This design was run with a modified .lib file in place of the original IHP SG13G2 PDK's. Gate delays, capacitances and power were changed (see the excerpt below), so these are not the results of the original IHP SG13G2. The PDK's .lef, .gds and wire RC files are unchanged.

`config.mk`:
```
export PLATFORM = ihp-sg13g2
export DESIGN_NAME = lsu_seq
export DESIGN_NICKNAME = d
export VERILOG_FILES = /design/src/rtl/lsu_seq.sv
export SDC_FILE = /design/constraint.sdc
export NUM_CORES = 1
export LEC_CHECK = 0
export BUFFER_PORTS_ARGS = -buffer_cell sg13g2_buf_2
export CAP_MARGIN = 15
export CORE_UTILIZATION = 40
export DETAILED_ROUTE_END_ITERATION = 8
export GPL_ROUTABILITY_DRIVEN = 0
export GPL_TIMING_DRIVEN = 0
export LIB_FILES = /design/modified/sg13g2_stdcell_typ_1p20V_25C.lib
export PLACE_DENSITY = 0.69
export RECOVER_POWER = 25
export SETUP_SLACK_MARGIN = 0.05
export SLEW_MARGIN = 20
export SYNTH_ARGS = -nofsm -noshare
export SYNTH_HDL_FRONTEND = slang
export SYNTH_SLANG_ARGS = --single-unit
```
`constraint.sdc`:
```
create_clock -name clk -period 2.08 [get_ports clk]
set_input_delay 0.104 -clock clk [delete_from_list [all_inputs] [get_ports clk]]
set_output_delay 0.104 -clock clk [all_outputs]
set_load 0.03 [all_outputs]
```
`src/rtl/lsu_seq.sv`:
```
// rtl/lsu_seq.sv - sequential load/store unit with a request/acknowledge memory port and timeout
// IDLE accepts one instruction, REQ holds the memory request, RESP reports completion for one cycle.
module lsu_seq #(
   parameter int DATA_W     = 8,
   parameter int REG_COUNT  = 4,
   parameter int ADDR_W     = 11,
   parameter int MEM_ADDR_W = 16,
   parameter int INSTR_W    = 16,
   parameter int TIMEOUT    = 15,
   parameter int REG_SEL_W  = (REG_COUNT > 1) ? $clog2(REG_COUNT) : 1
) (
   input  logic                  clk,
   input  logic                  rst_n,
   input  logic                  instr_valid,
   output logic                  instr_ready,
   input  logic [INSTR_W-1:0]    instruction,
   output logic [REG_SEL_W-1:0]  reg_raddr,
   input  logic [DATA_W-1:0]     reg_rdata,
   output logic                  reg_we,
   output logic [REG_SEL_W-1:0]  reg_waddr,
   output logic [DATA_W-1:0]     reg_wdata,
   output logic                  mem_en,
   output logic                  mem_we,
   output logic [MEM_ADDR_W-1:0] mem_addr,
   output logic [DATA_W-1:0]     mem_wdata,
   input  logic [DATA_W-1:0]     mem_rdata,
   input  logic                  mem_ready,
   output logic                  busy,
   output logic                  done,
   output logic                  error
);

   localparam int CNT_W = (TIMEOUT > 1) ? $clog2(TIMEOUT + 1) : 1;
   localparam logic [CNT_W-1:0] CNT_LAST = (TIMEOUT > 0) ? CNT_W'(TIMEOUT - 1) : '0;

   localparam logic [1:0] ST_IDLE = 2'd0;
   localparam logic [1:0] ST_REQ  = 2'd1;
   localparam logic [1:0] ST_RESP = 2'd2;

   localparam logic [1:0] CLASS_LSU = 2'b01;

   logic [1:0]            state_q, state_d;
   logic [CNT_W-1:0]      cnt_q, cnt_d;
   logic                  mem_en_q, mem_en_d;
   logic                  mem_we_q, mem_we_d;
   logic [MEM_ADDR_W-1:0] mem_addr_q, mem_addr_d;
   logic [DATA_W-1:0]     mem_wdata_q, mem_wdata_d;
   logic                  reg_we_q, reg_we_d;
   logic [REG_SEL_W-1:0]  reg_waddr_q, reg_waddr_d;
   logic [DATA_W-1:0]     reg_wdata_q, reg_wdata_d;
   logic                  done_q, done_d;
   logic                  error_q, error_d;

   logic [1:0]            instr_class;
   logic                  instr_store;
   logic [REG_SEL_W-1:0]  instr_reg;
   logic [ADDR_W-1:0]     instr_addr;

   assign instr_class = instruction[INSTR_W-1 -: 2];
   assign instr_store = instruction[INSTR_W-3];
   assign instr_reg   = instruction[ADDR_W +: REG_SEL_W];
   assign instr_addr  = instruction[ADDR_W-1:0];

   assign reg_raddr   = instr_reg;
   assign instr_ready = (state_q == ST_IDLE);
   assign busy        = (state_q != ST_IDLE);

   always_comb begin
      state_d     = state_q;
      cnt_d       = cnt_q;
      mem_en_d    = mem_en_q;
      mem_we_d    = mem_we_q;
      mem_addr_d  = mem_addr_q;
      mem_wdata_d = mem_wdata_q;
      reg_waddr_d = reg_waddr_q;
      reg_wdata_d = reg_wdata_q;
      reg_we_d    = 1'b0;
      done_d      = 1'b0;
      error_d     = 1'b0;

      case (state_q)
         ST_IDLE: begin
            // Non-LSU classes are consumed silently; only class 01 starts a request.
            if (instr_valid && instr_class == CLASS_LSU) begin
               state_d     = ST_REQ;
               cnt_d       = '0;
               mem_en_d    = 1'b1;
               mem_we_d    = instr_store;
               mem_addr_d  = MEM_ADDR_W'(instr_addr);
               reg_waddr_d = instr_reg;
               if (instr_store) begin
                  mem_wdata_d = reg_rdata;
               end
            end
         end
         ST_REQ: begin
            cnt_d = cnt_q + 1'b1;
            // An acknowledge on the final counted cycle still completes normally.
            if (mem_ready) begin
               state_d  = ST_RESP;
               mem_en_d = 1'b0;
               mem_we_d = 1'b0;
               done_d   = 1'b1;
               if (!mem_we_q) begin
                  reg_wdata_d = mem_rdata;
                  reg_we_d    = 1'b1;
               end
            end else if (TIMEOUT > 0 && cnt_q == CNT_LAST) begin
               state_d  = ST_IDLE;
               mem_en_d = 1'b0;
               mem_we_d = 1'b0;
               error_d  = 1'b1;
            end
         end
         ST_RESP: begin
            state_d = ST_IDLE;
         end
         default: begin
            state_d = ST_IDLE;
         end
      endcase
   end

   always_ff @(posedge clk or negedge rst_n) begin
      if (!rst_n) begin
         state_q     <= ST_IDLE;
         cnt_q       <= '0;
         mem_en_q    <= 1'b0;
         mem_we_q    <= 1'b0;
         mem_addr_q  <= '0;
         mem_wdata_q <= '0;
         reg_we_q    <= 1'b0;
         reg_waddr_q <= '0;
         reg_wdata_q <= '0;
         done_q      <= 1'b0;
         error_q     <= 1'b0;
      end else begin
         state_q     <= state_d;
         cnt_q       <= cnt_d;
         mem_en_q    <= mem_en_d;
         mem_we_q    <= mem_we_d;
         mem_addr_q  <= mem_addr_d;
         mem_wdata_q <= mem_wdata_d;
         reg_we_q    <= reg_we_d;
         reg_waddr_q <= reg_waddr_d;
         reg_wdata_q <= reg_wdata_d;
         done_q      <= done_d;
         error_q     <= error_d;
      end
   end

   assign mem_en    = mem_en_q;
   assign mem_we    = mem_we_q;
   assign mem_addr  = mem_addr_q;
   assign mem_wdata = mem_wdata_q;
   assign reg_we    = reg_we_q;
   assign reg_waddr = reg_waddr_q;
   assign reg_wdata = reg_wdata_q;
   assign done      = done_q;
   assign error     = error_q;

endmodule

```
`ihp-sg13g2_excerpts/config.mk`:
```
# Excerpt of ihp-sg13g2/config.mk
# The design's config.mk overrides what is set with ?=.
export DONT_USE_CELLS += \
sg13g2_lgcp_1 \
sg13g2_sighold \
sg13g2_slgcp_1 \
sg13g2_dfrbp_2
export CORE_MARGIN ?= 17.5
export PLACE_DENSITY ?= 0.65
export MIN_ROUTING_LAYER    ?= Metal2
export MAX_ROUTING_LAYER    ?= Metal5
```
`ihp-sg13g2_excerpts/tech.lef`:
```
# Excerpt of ihp-sg13g2/lef/sg13g2_tech.lef
LAYER Metal1
  TYPE ROUTING ;
  DIRECTION HORIZONTAL ;
  PITCH 0.42 ;
  WIDTH 0.16 ;
END Metal1
LAYER Metal2
  TYPE ROUTING ;
  DIRECTION VERTICAL ;
  PITCH 0.48 ;
  WIDTH 0.20 ;
END Metal2
LAYER Metal3
  TYPE ROUTING ;
  DIRECTION HORIZONTAL ;
  PITCH 0.42 ;
  WIDTH 0.20 ;
END Metal3
LAYER Metal4
  TYPE ROUTING ;
  DIRECTION VERTICAL ;
  PITCH 0.48 ;
  WIDTH 0.20 ;
END Metal4
LAYER Metal5
  TYPE ROUTING ;
  DIRECTION HORIZONTAL ;
  PITCH 0.42 ;
  WIDTH 0.20 ;
END Metal5
# Excerpt of ihp-sg13g2/lef/sg13g2_stdcell.lef
SITE CoreSite
  CLASS CORE ;
  SIZE 0.48 BY 3.78 ;
END CoreSite
```
`ihp-sg13g2_excerpts/setRC.tcl`:
```
# Excerpt of ihp-sg13g2/setRC.tcl
# kohm/um and pF/um, for estimates until the routed wires are extracted.
set_layer_rc -layer Metal2 -resistance 2.53519E-03 -capacitance 1.69121E-04
set_layer_rc -layer Metal3 -resistance 1.54329E-03 -capacitance 1.82832E-04
set_layer_rc -layer Metal4 -resistance 6.31424E-04 -capacitance 1.66454E-04
set_layer_rc -layer Metal5 -resistance 6.84051E-04 -capacitance 8.57431E-05
set_wire_rc -signal -resistance 2.07259E-03 -capacitance 1.73072E-04
set_wire_rc -clock -resistance 2.48603E-03 -capacitance 1.44812E-04
```
`ihp-sg13g2_excerpts/modified/cells.lib`:
```
/* Modified .lib (not the original IHP SG13G2 values) */
/* Excerpt of the modified library that the flow read. Cells: for some kinds of gate, the type with
   the most instances after synthesis of the first run. It also covers part of the worst setup path
   after layout of the first run. Delay tables are given for some arcs of that path, cut to the rows
   and columns near its slews and loads. Of an arc's conditions, only those that set its delay on
   the path are kept. The other tables are samples, cut to their first index points. Other cells,
   attributes and tables are omitted. */
/* /design/modified/sg13g2_stdcell_typ_1p20V_25C.lib (modified) */
library (sg13g2_stdcell_typ_1p20V_25C) {
  delay_model : table_lookup;
  capacitive_load_unit (1,pf);
  leakage_power_unit : "1pW";
  time_unit : "1ns";
  voltage_unit : "1V";
  input_threshold_pct_fall : 50;
  input_threshold_pct_rise : 50;
  nom_voltage : 1.2;
  output_threshold_pct_fall : 50;
  output_threshold_pct_rise : 50;
  slew_lower_threshold_pct_fall : 20;
  slew_lower_threshold_pct_rise : 20;
  slew_upper_threshold_pct_fall : 80;
  slew_upper_threshold_pct_rise : 80;
  power_lut_template (POWER_7x7ds1) {
    variable_1 : input_transition_time;
    variable_2 : total_output_net_capacitance;
  }
  lu_table_template (TIMING_DELAY_7x7ds1) {
    variable_1 : input_net_transition;
    variable_2 : total_output_net_capacitance;
  }
  power_lut_template (passive_POWER_7x1ds1) {
    variable_1 : input_transition_time;
  }
  cell (sg13g2_a21o_1) {
    area : 12.7008;
    cell_leakage_power : 94.9776;
    pin (X) {
      direction : "output";
      function : "((A1*A2)+B1)";
      timing () {
        related_pin : "A1";
        timing_sense : positive_unate;
        timing_type : combinational;
        cell_rise (TIMING_DELAY_7x7ds1) {
          index_1 ("0.0186, 0.0966, 0.174");
          index_2 ("0.001, 0.0234");
          values ( \
            "0.0549227, 0.102993", \
            "0.0793172, 0.127472", \
            "0.0966056, 0.145524" \
          );
        }
      }
      internal_power () {
        related_pin : "B1";
        rise_power (POWER_7x7ds1) {
          index_1 ("0.0186, 0.0966, 0.174");
          index_2 ("0.001, 0.0234");
          values ( \
            "0.00368472, 0.00393006", \
            "0.00347482, 0.00368303", \
            "0.00347899, 0.00361766" \
          );
        }
      }
    }
    pin (A1) {
      direction : "input";
      capacitance : 0.00228277;
    }
    pin (A2) {
      direction : "input";
      capacitance : 0.00235817;
    }
    pin (B1) {
      direction : "input";
      capacitance : 0.00221057;
    }
  }
  cell (sg13g2_buf_1) {
    area : 7.2576;
    cell_leakage_power : 87.1504;
    pin (X) {
      direction : "output";
      function : "A";
      timing () {
        related_pin : "A";
        timing_sense : positive_unate;
        timing_type : combinational;
        cell_fall (TIMING_DELAY_7x7ds1) {
          index_1 ("0.0186, 0.0966");
          index_2 ("0.0234, 0.039, 0.0648");
          values ( \
            "0.110049, 0.145629, 0.204171", \
            "0.144979, 0.180627, 0.239216" \
          );
        }
      }
    }
    pin (A) {
      direction : "input";
      capacitance : 0.00278397;
    }
  }
  cell (sg13g2_dfrbpq_1) {
    area : 48.9888;
    cell_leakage_power : 245.048;
    pin (Q) {
      direction : "output";
      function : "IQ";
      timing () {
        related_pin : "CLK";
        timing_sense : non_unate;
        timing_type : rising_edge;
        cell_fall (TIMING_DELAY_7x7ds1) {
          index_1 ("0.0186, 0.0966, 0.174");
          index_2 ("0.001, 0.0234, 0.039");
          values ( \
            "0.120342, 0.163112, 0.19011", \
            "0.149677, 0.192545, 0.21965", \
            "0.169398, 0.212243, 0.239319" \
          );
        }
      }
    }
    pin (CLK) {
      direction : "input";
      capacitance : 0.0025758;
      internal_power () {
        rise_power (passive_POWER_7x1ds1) {
          index_1 ("0.0186, 0.0966");
          values ( \
            "0.00706995, 0.00682272" \
          );
        }
      }
    }
    pin (D) {
      direction : "input";
      capacitance : 0.00132025;
    }
    pin (RESET_B) {
      direction : "input";
      capacitance : 0.00473059;
    }
    ff (IQ,IQN) {
      clear : "RESET_B'";
      clocked_on : "CLK";
      next_state : "D";
    }
  }
  cell (sg13g2_inv_1) {
    area : 5.4432;
    cell_leakage_power : 28.3514;
    pin (Y) {
      direction : "output";
      function : "!(A)";
      timing () {
        related_pin : "A";
        timing_sense : negative_unate;
        timing_type : combinational;
        cell_rise (TIMING_DELAY_7x7ds1) {
          index_1 ("0.0186, 0.0966");
          index_2 ("0.001, 0.0234, 0.039");
          values ( \
            "0.0162461, 0.0670686, 0.101228", \
            "0.0314684, 0.100629, 0.13615" \
          );
        }
      }
    }
    pin (A) {
      direction : "input";
      capacitance : 0.0026954;
    }
  }
  cell (sg13g2_mux2_1) {
    area : 18.144;
    cell_leakage_power : 201.998;
    pin (X) {
      direction : "output";
      function : "(!S*A0)+(S*A1)";
      timing () {
        related_pin : "S";
        timing_sense : negative_unate;
        timing_type : combinational;
        when : "(A0 * !A1)";
        cell_fall (TIMING_DELAY_7x7ds1) {
          index_1 ("0.174, 0.3294");
          index_2 ("0.001, 0.0234");
          values ( \
            "0.172007, 0.230646", \
            "0.199166, 0.257889" \
          );
        }
      }
      internal_power () {
        related_pin : "S";
        rise_power (POWER_7x7ds1) {
          index_1 ("0.0186, 0.0966, 0.174");
          index_2 ("0.001, 0.0234, 0.039");
          values ( \
            "0.00925831, 0.00964652, 0.00967457", \
            "0.00916514, 0.00953366, 0.00959323", \
            "0.00913331, 0.00942962, 0.00949246" \
          );
        }
      }
    }
    pin (A0) {
      direction : "input";
      capacitance : 0.00280836;
    }
    pin (A1) {
      direction : "input";
      capacitance : 0.00291346;
    }
    pin (S) {
      direction : "input";
      capacitance : 0.00510081;
    }
  }
  cell (sg13g2_nand2b_1) {
    area : 9.072;
    pin (Y) {
      direction : "output";
      function : "!(!A_N*B)";
      timing () {
        related_pin : "A_N";
        timing_sense : positive_unate;
        timing_type : combinational;
        cell_fall (TIMING_DELAY_7x7ds1) {
          index_1 ("0.0186, 0.0966");
          index_2 ("0.001, 0.0234, 0.039");
          values ( \
            "0.0620238, 0.157099, 0.220537", \
            "0.0939095, 0.189572, 0.253163" \
          );
        }
      }
    }
    pin (A_N) {
      direction : "input";
      capacitance : 0.00206281;
    }
    pin (B) {
      direction : "input";
      capacitance : 0.00278334;
    }
  }
  cell (sg13g2_nand3b_1) {
    area : 12.7008;
    cell_leakage_power : 83.4049;
    pin (Y) {
      direction : "output";
      function : "!(!A_N*B*C)";
    }
    pin (A_N) {
      direction : "input";
      capacitance : 0.00204476;
    }
    pin (B) {
      direction : "input";
      capacitance : 0.00273524;
    }
    pin (C) {
      direction : "input";
      capacitance : 0.00275065;
    }
  }
  cell (sg13g2_nor2_1) {
    area : 7.2576;
    cell_leakage_power : 33.1694;
    pin (Y) {
      direction : "output";
      function : "!(A+B)";
    }
    pin (A) {
      direction : "input";
      capacitance : 0.00258458;
    }
    pin (B) {
      direction : "input";
      capacitance : 0.0024812;
    }
  }
  cell (sg13g2_nor3_2) {
    area : 16.3296;
    pin (Y) {
      direction : "output";
      function : "!(A+B+C)";
      timing () {
        related_pin : "C";
        timing_sense : negative_unate;
        timing_type : combinational;
        cell_rise (TIMING_DELAY_7x7ds1) {
          index_1 ("0.0966, 0.174, 0.3294");
          index_2 ("0.001, 0.0468");
          values ( \
            "0.073699, 0.299809", \
            "0.0888186, 0.332255", \
            "0.109591, 0.395176" \
          );
        }
      }
    }
    pin (A) {
      direction : "input";
      capacitance : 0.00489574;
    }
    pin (B) {
      direction : "input";
      capacitance : 0.00488903;
    }
    pin (C) {
      direction : "input";
      capacitance : 0.00473607;
    }
  }
  cell (sg13g2_o21ai_1) {
    area : 9.072;
    cell_leakage_power : 96.2464;
    pin (Y) {
      direction : "output";
      function : "!((A1+A2)*B1)";
      timing () {
        related_pin : "A1";
        timing_sense : negative_unate;
        timing_type : combinational;
        cell_rise (TIMING_DELAY_7x7ds1) {
          index_1 ("0.0186, 0.0966, 0.174");
          index_2 ("0.001, 0.0234, 0.039");
          values ( \
            "0.0608258, 0.203501, 0.301195", \
            "0.086767, 0.232989, 0.330942", \
            "0.103634, 0.258226, 0.356537" \
          );
        }
      }
    }
    pin (A1) {
      direction : "input";
      capacitance : 0.0034727;
    }
    pin (A2) {
      direction : "input";
      capacitance : 0.00344082;
    }
    pin (B1) {
      direction : "input";
      capacitance : 0.00330592;
    }
  }
  cell (sg13g2_or3_1) {
    area : 12.7008;
    cell_leakage_power : 46.3307;
    pin (X) {
      direction : "output";
      function : "(A+B+C)";
      timing () {
        related_pin : "A";
        timing_sense : positive_unate;
        timing_type : combinational;
        cell_rise (TIMING_DELAY_7x7ds1) {
          index_1 ("0.0186, 0.0966");
          index_2 ("0.001, 0.0234");
          values ( \
            "0.045835, 0.0938599", \
            "0.0748638, 0.123169" \
          );
        }
      }
    }
    pin (A) {
      direction : "input";
      capacitance : 0.00306119;
    }
    pin (B) {
      direction : "input";
      capacitance : 0.0029826;
    }
    pin (C) {
      direction : "input";
      capacitance : 0.00283563;
    }
  }
  cell (sg13g2_tielo) {
    area : 7.2576;
    cell_leakage_power : 37.0227;
    pin (L_LO) {
      direction : "output";
      function : "0";
    }
  }
}
```
# results with the modified .lib
# == Word-level counts from Yosys, hierarchy flattened ==
# Cells that the tools add are included.
# totals
regBits,40
in_bits,36
output_inout_bits,43
word_cells,48
# op_classes
addsub,1
eq_ne,5
muxes,20
n_bitwise,1
reduce_logical,10
# op_table
operator,n
$mux 1,12
$reduce_and 3->1,3
$pmux 4 s2,1
$mux 2,3
$reduce_and 2->1,3
$add 4x1->4 const B,1
$eq 2x1->1 const B,2
$eq 4x4->1 const B,1
$mux 4,1
$pmux 1 s2,2
$pmux 2 s2,1
$reduce_bool 2->1,2
$ne 3x3->1 const B,1
$logic_not 2->1,1
$ne 2x1->1 const B,1
$logic_and 1x1->1,1
$not 1->1,1

# == Longest topological paths before layout ==
# Gate-level depths: netlist of the first run.
# logic_depth
depth_word,4
ltp_mapped,5
mapped_depth_nobuf,4

# == Least setup slack after synthesis of the first run ==
# No wires, ideal clock.
# synth_path
path_type,flip-flop to flip-flop
start,reg state_q[1]
end,reg mem_wdata_q[0] (netlist: mem_wdata[0])
setup_ns,0.094
t_arrival_ns,0.987
required_time_ns,1.986
slack_ns,0.999
path_stages_with_launch,6
path_buffers,1
synth_period_minus_slack_ns,1.081
cell_sequence,dfrbpq_1 nor2_1 inv_1 nor3_2 buf_2 mux2_1
# synth_between
elab_chain_len,2
# synth_rtl
item,line_no,source
from (decl),42,"logic [1:0] state_q, state_d;"
from (signal assigned),138,state_q <= state_d;
$logic_not 2->1,-,
named net instr_ready,15,"output logic instr_ready,"
$reduce_and 3->1 (no source line),-,
to (signal assigned),143,mem_wdata_q <= mem_wdata_d;
to (decl),47,"logic [DATA_W-1:0] mem_wdata_q, mem_wdata_d;"
# The timed path passes the listed nets, and every way through them passes these cells.
# A chain may end at the register's enable or synchronous reset.

# == Worst setup path after layout of the first run ==
# layout_path
start,reg state_q[1]
end,reg reg_wdata_q[2] (netlist: reg_wdata[2])
# layout_between
elab_chain_len,2
# layout_rtl
item,line_no,source
$eq 2x1->1,81,case (state_q)
$reduce_and 3->1 (no source line),-,
to (signal assigned),146,reg_wdata_q <= reg_wdata_d;
to (decl),50,"logic [DATA_W-1:0] reg_wdata_q, reg_wdata_d;"
# No other way between the ends.

# == Cells and area after synthesis of the first run, for the excerpt's cell types ==
# synth_cells_by_type
cell_type,n,total_area_um2
dfrbpq_1,40,1959.6
mux2_1,23,417.3
buf_1,7,50.8
a21o_1,6,76.2
inv_1,6,32.7
nor2_1,5,36.3
o21ai_1,4,36.3
nor3_2,3,49.0
nand3b_1,2,25.4
or3_1,2,25.4
nand2b_1,2,18.1
tielo,1,7.3
other types (10),17,274.0
all cells,118,3008.3

# == Worst setup path after layout of the first run, arc by arc ==
# Extracted parasitics: loads include the wires, and delays are computed at the effective capacitance, not at the whole load.
# layout_path_start
path_type,flip-flop to flip-flop
launch_clk_at_ns,0.2293
# layout_arcs
cell_type,pins,edges,wire_delay_in_ns,in_slew_ns,fanout,output_load_pF,cell_delay_ns,t_out_ns
dfrbpq_1,CLK to Q,rise to fall,0.0000,0.0386,4,0.0141,0.1528,0.3821
nand2b_1,A_N to Y,fall to fall,0.0001,0.0400,1,0.0038,0.0829,0.4650
buf_2,A to X,fall to fall,0.0000,0.0393,2,0.0073,0.0807,0.5458
buf_1,A to X,fall to fall,0.0001,0.0254,8,0.0344,0.1380,0.6838
nor3_2,C to Y,fall to rise,0.0000,0.1139,1,0.0056,0.1000,0.7839
buf_4,A to X,rise to rise,0.0000,0.0894,2,0.0086,0.1173,0.9012
buf_1,A to X,rise to rise,0.0001,0.0296,8,0.0535,0.2078,1.1091
mux2_1,S to X,rise to fall,0.0004,0.2268,1,0.0031,0.1867,1.2962
# layout_path_end
t_arrival_ns,1.2962
required_time_ns,2.2230
slack_ns,0.9269

# results with the modified .lib
==> run summary, run 1 <==
status: completed
Worst setup SP type: flop
CP Class: reg2reg
I/O Pins: 79
commonest cells after routing, fill and taps aside: 72 x buf_2, 40 x dfrbpq_1, 23 x mux2_1
post-route ant nets: 0
PostCTS Resize Cnt: 0
Clock Latency Late Sink: 0.23 ns
# hold bufs at CTS: 0
grt total ovfl: 0
pin count of the biggest net entering global routing: 9
FP Rows: 22
PwrDens: 439 mW/mm^2
share of layout cells above drive strength 1: 43.5%
post-route setup slack: 0.927 ns
most common cell after layout, fill and taps aside: buf_2
register area share after synthesis: 65.1%
Post-Route WL: 5.88 mm
initial antenna violation count: 0
final core utilization: 54.2%
Die Y-Extent: 122 um
critical path arrival: 1.30 ns
detailed-route via count: 1135
headroom to the max-slew limit: 91.0%
Hold Crit Start: mem_rdata[3]
syn_area_per_cell: 25.5 sq um
Synthesis Warnings: 1
Gate Count Post-Synth: 118
FF+latch count, synth: 40
Post-CTS Setup Inserts: 0
crit end category: flop
iteration-0 DRC count of the detailed router: 40
fin crit period: 1.15 ns
clock root cell: buf_4
Clock transition at path regs: 0.04 ns
setup TNS: 0 ns
P_leak: 148 nW
HP Class: in2reg
Core Footprint: 0.00719 sq mm
layout net count: 252
max-fanout violation count: 0
Slew @ Worst Pin: 0.227 ns
RSZ-0062 raised after global routing: no
Via-to-Cell Ratio: 5.30
Final period util: 55.4%
clk_skew: 0.00528 ns
HPWL Detailed: 4.82 mm
Initial Util: 41.9%
Die W: 122 um
drt first pass iters: 4
DRC: 0
Final setup viols: 0
Reg2Reg Launch Point: state_q[1]$_DFFE_PN0P_
worst-path fanout max: 8
CTS tree: done
die area: 0.0148 sq mm
Ant. Diodes: 0
first element of the critical path: state_q[1]$_DFFE_PN0P_
DR WL/cell: 27.5 um
Mapped Area: 0.00301 sq mm
max-slew violation count: 0
clk buf depth: 2
Total Power: 1.71 mW
Max Freq: 0.867 GHz
H-tree lvl count: 3
CTS Buf Count: 9
first-pass GRT wire length: 9.10 mm
number of distinct library cells after synthesis: 22
Layout area overhead: 29.6%
worst vdd ir: 3.92 mV
maxcap violations: 0
vias in the first global route: 1294
Critical Path RT: 2.22 ns
tap cells: 0
port bufs: 73
Total GRT Usage: 5.84%
FF-to-FF setup slack: 0.93 ns
setup slack at placement: 0.920 ns
Fin. Hold Viols: 0
Clock Sinks: 40
## worst max-delay path, cell delays in order (launching register included)
cell      delay, ns
dfrbpq_1       0.15
nand2b_1       0.08
buf_2          0.08
buf_1          0.14
nor3_2         0.10
buf_4          0.12
buf_1          0.21
mux2_1         0.19
## metrics by stage
step | instance area, sq um | hold WS, ns | std cells
floorplan | 3040 | 0.180 | 122
global placement | 3700 | 0.221 | 195
detailed placement | 3770 | 0.225 | 205
CTS | 3900 | 0.0251 | 214
global route | 3900 | 0.0120 | 214
finish | 3900 | 0.0375 | 214
## sequential cells by signal, summed over array words and instances, names as in the netlist
register	count
done	1
reg_we	1
state_q	2
mem_addr	11
reg_waddr	2
mem_en	1
error	1
mem_we	1
reg_wdata	8
mem_wdata	8
cnt_q	4
## per-layer routing
layer,share of wire (%),global-route usage (%),wire length [um]
Metal5,0,0,0
Metal4,0.71,0,42
Metal3,45,8.82,2660
Metal2,54,15.3,3170
## worst paths after layout
check / endpoint / cells after the start
max in group asynchronous: reg_wdata[1]$_DFFE_PN0P_ / 3
worst min-delay path: reg_wdata[3]$_DFFE_PN0P_ / 2
worst max-delay path: reg_wdata[2]$_DFFE_PN0P_ / 7
worst min register to register: mem_en$_DFFE_PN0P_ / 1
worst max register to register: reg_wdata[2]$_DFFE_PN0P_ / 7
min in group asynchronous: cnt_q[2]$_DFFE_PN0P_ / 2
## logic make-up (layout without fill, tap and decap cells)
family,Yosys count,count (layout),share of synthesized area [%]
AND/OR/NAND/NOR,19,19,6.57
AO/OA/AOI/OAI,11,11,4.04
buffers and inverters,18,110,6.15
other,1,5,0.241
flip-flops,40,40,65.1
multiplexers,29,29,17.9
## synth_stat cells
library cell	number	area (sq um)
dfrbpq_1	40	1960
mux2_1	23	417
buf_1	7	50.8
a21o_1	6	76.2
inv_1	6	32.7
mux2_2	6	120
nor2_1	5	36.3
o21ai_1	4	36.3
nor3_2	3	49.0
buf_2	2	18.1
nand2_1	2	14.5
nand2b_1	2	18.1
nand3b_1	2	25.4
or3_1	2	25.4
a21oi_1	1	9.07
buf_16	1	45.4
buf_4	1	14.5
buf_8	1	23.6
nand4_1	1	10.9
nor2b_1	1	9.07
nor3_1	1	9.07
tielo	1	7.26
## power by group
part	internal, mW	switching, mW
Clock	0.126	0.157
Combinational	0.205	0.301
Sequential	0.843	0.0785
## layout make-up
| type | count | area (sq um) |
|---|---|---|
| fill | 400 | 3290 |
| sequential | 40 | 1960 |
| multi-input combinational | 59 | 856 |
| timing repair buffer | 83 | 729 |
| buffer | 12 | 152 |
| clock buffer | 9 | 131 |
| tie | 5 | 36.3 |
| inverter | 6 | 32.7 |
(Power assumes the default switching activity.)
==> run 2: changes to the inputs <==
Settings changed: ABC_AREA set to 1, PLACE_DENSITY 0.69 to 0.71.
Clock period 2.08 ns to 0.95 ns, I/O delays scaled along.
# results with the modified .lib
==> run summary, run 2 <==
Die W: 123 um
Core Footprint: 0.00730 sq mm
Worst setup SP type: input pin
Post-Route WL: 7.19 mm
fin crit period: 0.876 ns
clk buf depth: 2
Clock Latency Late Sink: 0.24 ns
Slew @ Worst Pin: 0.230 ns
final hold slack: 0.109 ns
P_sw: 1.22 mW
I/O Pins: 79
Combinational Power Share: 28.7%
leading post-synthesis cells by instance count: 45 x a21oi_1, 45 x inv_1, 40 x dfrbpq_1, 26 x nor2_1, 8 x nand2_1
detailed-route via count: 1579
clk_skew: 0.00404 ns
Total GRT Usage: 6.69%
Layout area overhead: 48.3%
Fin. Hold Viols: 0
Initial Util: 42.7%
main area contributors after synthesis: dfrbpq_1 63%, a21oi_1 13%, inv_1 7.9%, nor2_1 6.1%, buf_8 2.3%
headroom to the max-slew limit: 90.8%
post-route ant nets: 0
CTS Buf Count: 9
Critical Path RT: 1.10 ns
initial antenna violation count: 0
Ant. Diodes: 0
Largest register FFs: 11
RSZ-0062 raised after global routing: no
die area: 0.0152 sq mm
port bufs: 73
commonest cells after routing, fill and taps aside: 65 x buf_2, 45 x a21oi_1, 44 x inv_1
cell taking the most area after synthesis: dfrbpq_1
Gate Count Post-Synth: 188
DR WL/cell: 22.2 um
Reg power frac: 53.8%
iteration-0 DRC count of the detailed router: 60
syn_area_per_cell: 16.6 sq um
number of distinct library cells after synthesis: 17
first-pass GRT wire length: 11.2 mm
dpl cells: 278
CP Class: in2reg
Clock transition at path regs: 0.04 ns
Post-Layout Cell Count: 324
tap cells: 0
Synthesis Warnings: 1
most common cell after layout, fill and taps aside: buf_2
crit end category: flop
register area share after synthesis: 62.8%
P_int: 2.42 mW
vias in the first global route: 1640
drt first pass iters: 4
Main synth FF type: dfrbpq_1
HPWL Detailed: 5.21 mm
final non-filler cell area: 0.00463 sq mm
HP Class: in2async
placed cell area: 0.00391 sq mm
Mapped Area: 0.00312 sq mm
Clock Sinks: 40
clock root cell: buf_4
grt total ovfl: 0
pin count of the biggest net entering global routing: 9
post-route setup slack: 0.0742 ns
final core utilization: 63.3%
layout net count: 362
maxcap violations: 0
status: completed
PwrDens: 787 mW/mm^2
critical path arrival: 1.02 ns
switch share: 33.4%
setup slack at placement: -0.122 ns
P_leak: 130 nW
CTS tree: done
DRC: 0
share of layout cells above drive strength 1: 27.2%
max-slew violation count: 0
Clk pwr share: 17.5%
Final setup viols: 0
H-tree lvl count: 3
Multi-input gate area: 762 sq um
FP Rows: 22
Total Power: 3.64 mW
FF+latch count, synth: 40
Via-to-Cell Ratio: 4.87
worst vdd ir: 4.36 mV
Final period util: 92.2%
setup TNS: 0 ns
Die Y-Extent: 123 um
Synth top area share: 62.8%
max-fanout violation count: 0
Fillers: 380
Max Freq: 1.14 GHz
Sequential Area: 0.00196 sq mm
worst-path fanout max: 8
run 2: changes by cell type after synthesis, moves of 21 or more:
| cell | previous run | this run |
|---|---|---|
| mux2_1 | 23 | 0 |
| a21oi_1 | 1 | 45 |
| inv_1 | 6 | 45 |
| nor2_1 | 5 | 26 |
run 2: power by group through the flow:
stage / clock [mW] / sequential (mW) / combinational [mW]
2_1_floorplan: 0 / 2.27 / 0.239
3_3_place_gp: 0 / 1.95 / 0.952
3_5_place_dp: 0 / 1.97 / 0.989
4_1_cts: 0.652 / 1.96 / 1.06
5_1_grt: 0.723 / 1.99 / 1.15
6_report: 0.637 / 1.96 / 1.05
run 2: worst paths after layout:
| kind | startpoint | slack [ns] | cells after the start | endpoint |
|---|---|---|---|---|
| max | mem_ready | 0.07 | 8 | reg_wdata[7]$_DFFE_PN0P_ |
| min reg2reg | mem_wdata[6]$_DFFE_PN0P_ | 0.21 | 2 | mem_wdata[6]$_DFFE_PN0P_ |
| max reg2reg | state_q[1]$_DFFE_PN0P_ | 0.10 | 7 | reg_wdata[7]$_DFFE_PN0P_ |
| max in group asynchronous | rst_n | 0.31 | 4 | cnt_q[2]$_DFFE_PN0P_ |
| min | rst_n | 0.11 | 2 | state_q[0]$_DFFE_PN0P_ |
| min in group clk | instruction[14] | 0.13 | 6 | mem_en$_DFFE_PN0P_ |
run 2: timing repair:
action	in CTS	in global routing
endpoints found under the hold margin	32	0
endpoints found under the setup margin	24	17
hold buffers	31	0
setup buffers	3	3
pin swaps	1	2
resized for setup	6	7
run 2: kinds of logic after synthesis:
kind of cell | count (synthesis) | synth area share, %
buf+inv | 58 | 12.5
compound gates | 47 | 13.8
other cells | 1 | 0.233
flops | 40 | 62.8
simple gates | 42 | 10.6
run 2: layer usage:
| metal | wire, um | part of all wire [%] | vias to the layer above | GRT usage [%] |
|---|---|---|---|---|
| Metal5 | 0 | 0 | - | 0 |
| Metal3 | 2920 | 41 | 14 | 9.32 |
| Metal2 | 4230 | 59 | 694 | 18.7 |
| Metal4 | 43 | 0.60 | 0 | 0 |
| Metal1 | - | - | 871 | - |
run 2: worst max-delay path, cell delays in order:
cell           delay [ns]
dlygate4sd3_1        0.35
buf_2                0.08
inv_1                0.04
nor3_2               0.17
buf_8                0.13
buf_2                0.11
nor2_1               0.05
a21oi_1              0.05
run 2: cell type report:
class                   instances  share of cell area [%]
plain buffers                  11                    2.82
clock buffers                   9                    2.82
inverters                      47                    5.65
multi-input cells              89                    16.5
flip-flops and latches         40                    42.4
tie cells                       5                   0.784
repair buffers                123                    29.1
==> run 3: changes to the inputs <==
Settings changed: ABC_AREA 1 to not set, CORE_MARGIN set to 25, PLACE_DENSITY 0.71 to 0.72.
# results with the modified .lib
==> run summary, run 3 (synthesis gave the netlist of run 1 again) <==
status: completed
CTS tree: done
CTS Buf Count: 9
CP Class: reg2reg
Slew @ Worst Pin: 0.224 ns
clock root cell: buf_4
HP Class: in2reg
die area: 0.0187 sq mm
final non-filler cell area: 0.00447 sq mm
Core Footprint: 0.00715 sq mm
fin crit period: 0.859 ns
layout net count: 284
detailed-route via count: 1236
Die Y-Extent: 137 um
Layout area overhead: 48.6%
Fin. Hold Viols: 0
vias in the first global route: 1400
pin count of the biggest net entering global routing: 9
RSZ-0062 raised after global routing: yes
Die W: 137 um
Via-to-Cell Ratio: 5.02
max-fanout violation count: 0
placed cell area: 0.00378 sq mm
worst-path fanout max: 8
I/O Pins: 79
CP max stage delay: 0.16 ns
crit end category: flop
initial antenna violation count: 0
max-slew violation count: 0
Largest register FFs: 11
clk_skew: 0.00211 ns
commonest cells after routing, fill and taps aside: 75 x buf_2, 38 x dfrbpq_1, 30 x dlygate4sd3_1
port bufs: 73
Initial Util: 42.1%
worst vdd ir: 7.81 mV
Total GRT Usage: 5.10%
Final period util: 90.4%
DR WL/cell: 27.7 um
Clock Sinks: 40
Clock transition at path regs: 0.04 ns
FP Rows: 22
dpl cells: 205
headroom to the max-slew limit: 91.1%
first-pass GRT wire length: 9.85 mm
Clock Latency Late Sink: 0.23 ns
Ant. Diodes: 0
Max Freq: 1.16 GHz
CP cell instances: nand2b_1 > buf_2 > nor3_2 > buf_4 > buf_16 > mux2_1
H-tree lvl count: 3
Final setup viols: 0
Critical Path RT: 1.09 ns
maxcap violations: 0
DRC: 0
HPWL Detailed: 5.04 mm
most common cell after layout, fill and taps aside: buf_2
P_leak: 137 nW
grt total ovfl: 0
Post-Layout Cell Count: 246
tap cells: 0
Worst setup SP type: flop
clk buf depth: 2
drt first pass iters: 4
share of layout cells above drive strength 1: 41.9%
PwrDens: 859 mW/mm^2
critical path arrival: 1.00 ns
post-route ant nets: 0
Worst Path Buf+Inv: 3
iteration-0 DRC count of the detailed router: 59
CP max stage cell: dfrbpq_2
CP delay by family, top: buffers and inverters
Post-Route WL: 6.81 mm
==> run 3: final timing paths <==
check                                             from                        to  slack [ns]  cells after the start
worst max-delay path            state_q[1]$_DFFE_PN0P_  reg_wdata[5]$_DFFE_PN0P_        0.09                      6
min in group asynchronous                        rst_n          reg_we$_DFF_PN0_        0.19                      2
worst min-delay path                       instr_valid      cnt_q[2]$_DFFE_PN0P_        0.18                      5
max in group asynchronous                        rst_n        mem_en$_DFFE_PN0P_        0.47                      3
worst min register to register      mem_en$_DFFE_PN0P_        mem_en$_DFFE_PN0P_        0.23                      1
worst max register to register  state_q[1]$_DFFE_PN0P_  reg_wdata[5]$_DFFE_PN0P_        0.09                      6
==> run 3: final cells by class <==
type	count	area (sq um)
sequential	40	1960
fill	334	2680
inverter	6	34.5
multi-input combinational	59	860
clock buffer	9	131
tie	5	36.3
buffer	12	152
timing repair buffer	115	1290
==> run 3: through the flow <==
stage	total power, mW	utilization (%)	setup slack, ns	hold WS [ns]	TNS [ns]
2_1_floorplan	2.71	-	0.0573	0.123	0
3_3_place_gp	3.15	51.9	0.0944	0.214	0
3_5_place_dp	3.18	52.9	-0.215	0.216	-3.15
4_1_cts	3.89	62.1	0.0414	-0.0198	0
5_1_grt	4.06	62.5	0.0203	0.195	0
6_report	3.84	62.5	0.0912	0.183	0
==> run 3: report_power, final <==
| part | switching, mW | total, mW | internal (mW) |
|---|---|---|---|
| logic | 0.694 | 1.21 | 0.515 |
| clock network | 0.338 | 0.615 | 0.277 |
| registers | 0.170 | 2.02 | 1.85 |
| total | 1.20 | 3.84 | 2.64 |
==> run 3: what timing repair did <==
item                                   in CTS  in global routing
setup buffers                               2                  1
resized for setup                           9                  4
hold buffers                               29                  1
pin swaps                                   0                  1
endpoints found under the hold margin      31                  1
setup endpoints to repair                  21                 23
==> run 3: worst min-delay path, stage by stage <==
cell      delay (ns)
buf_2           0.06
nand3b_1        0.07
a21o_1          0.11
or3_1           0.06
a21oi_1         0.04
==> run 3: per-layer routing <==
layer | global-route usage, % | wire length [um] | vias to the layer above
Metal2 | 12.2 | 3440 | 546
Metal1 | - | - | 684
Metal3 | 8.55 | 3310 | 6
Metal5 | 0 | 0 | -
Metal4 | 0 | 60 | 0
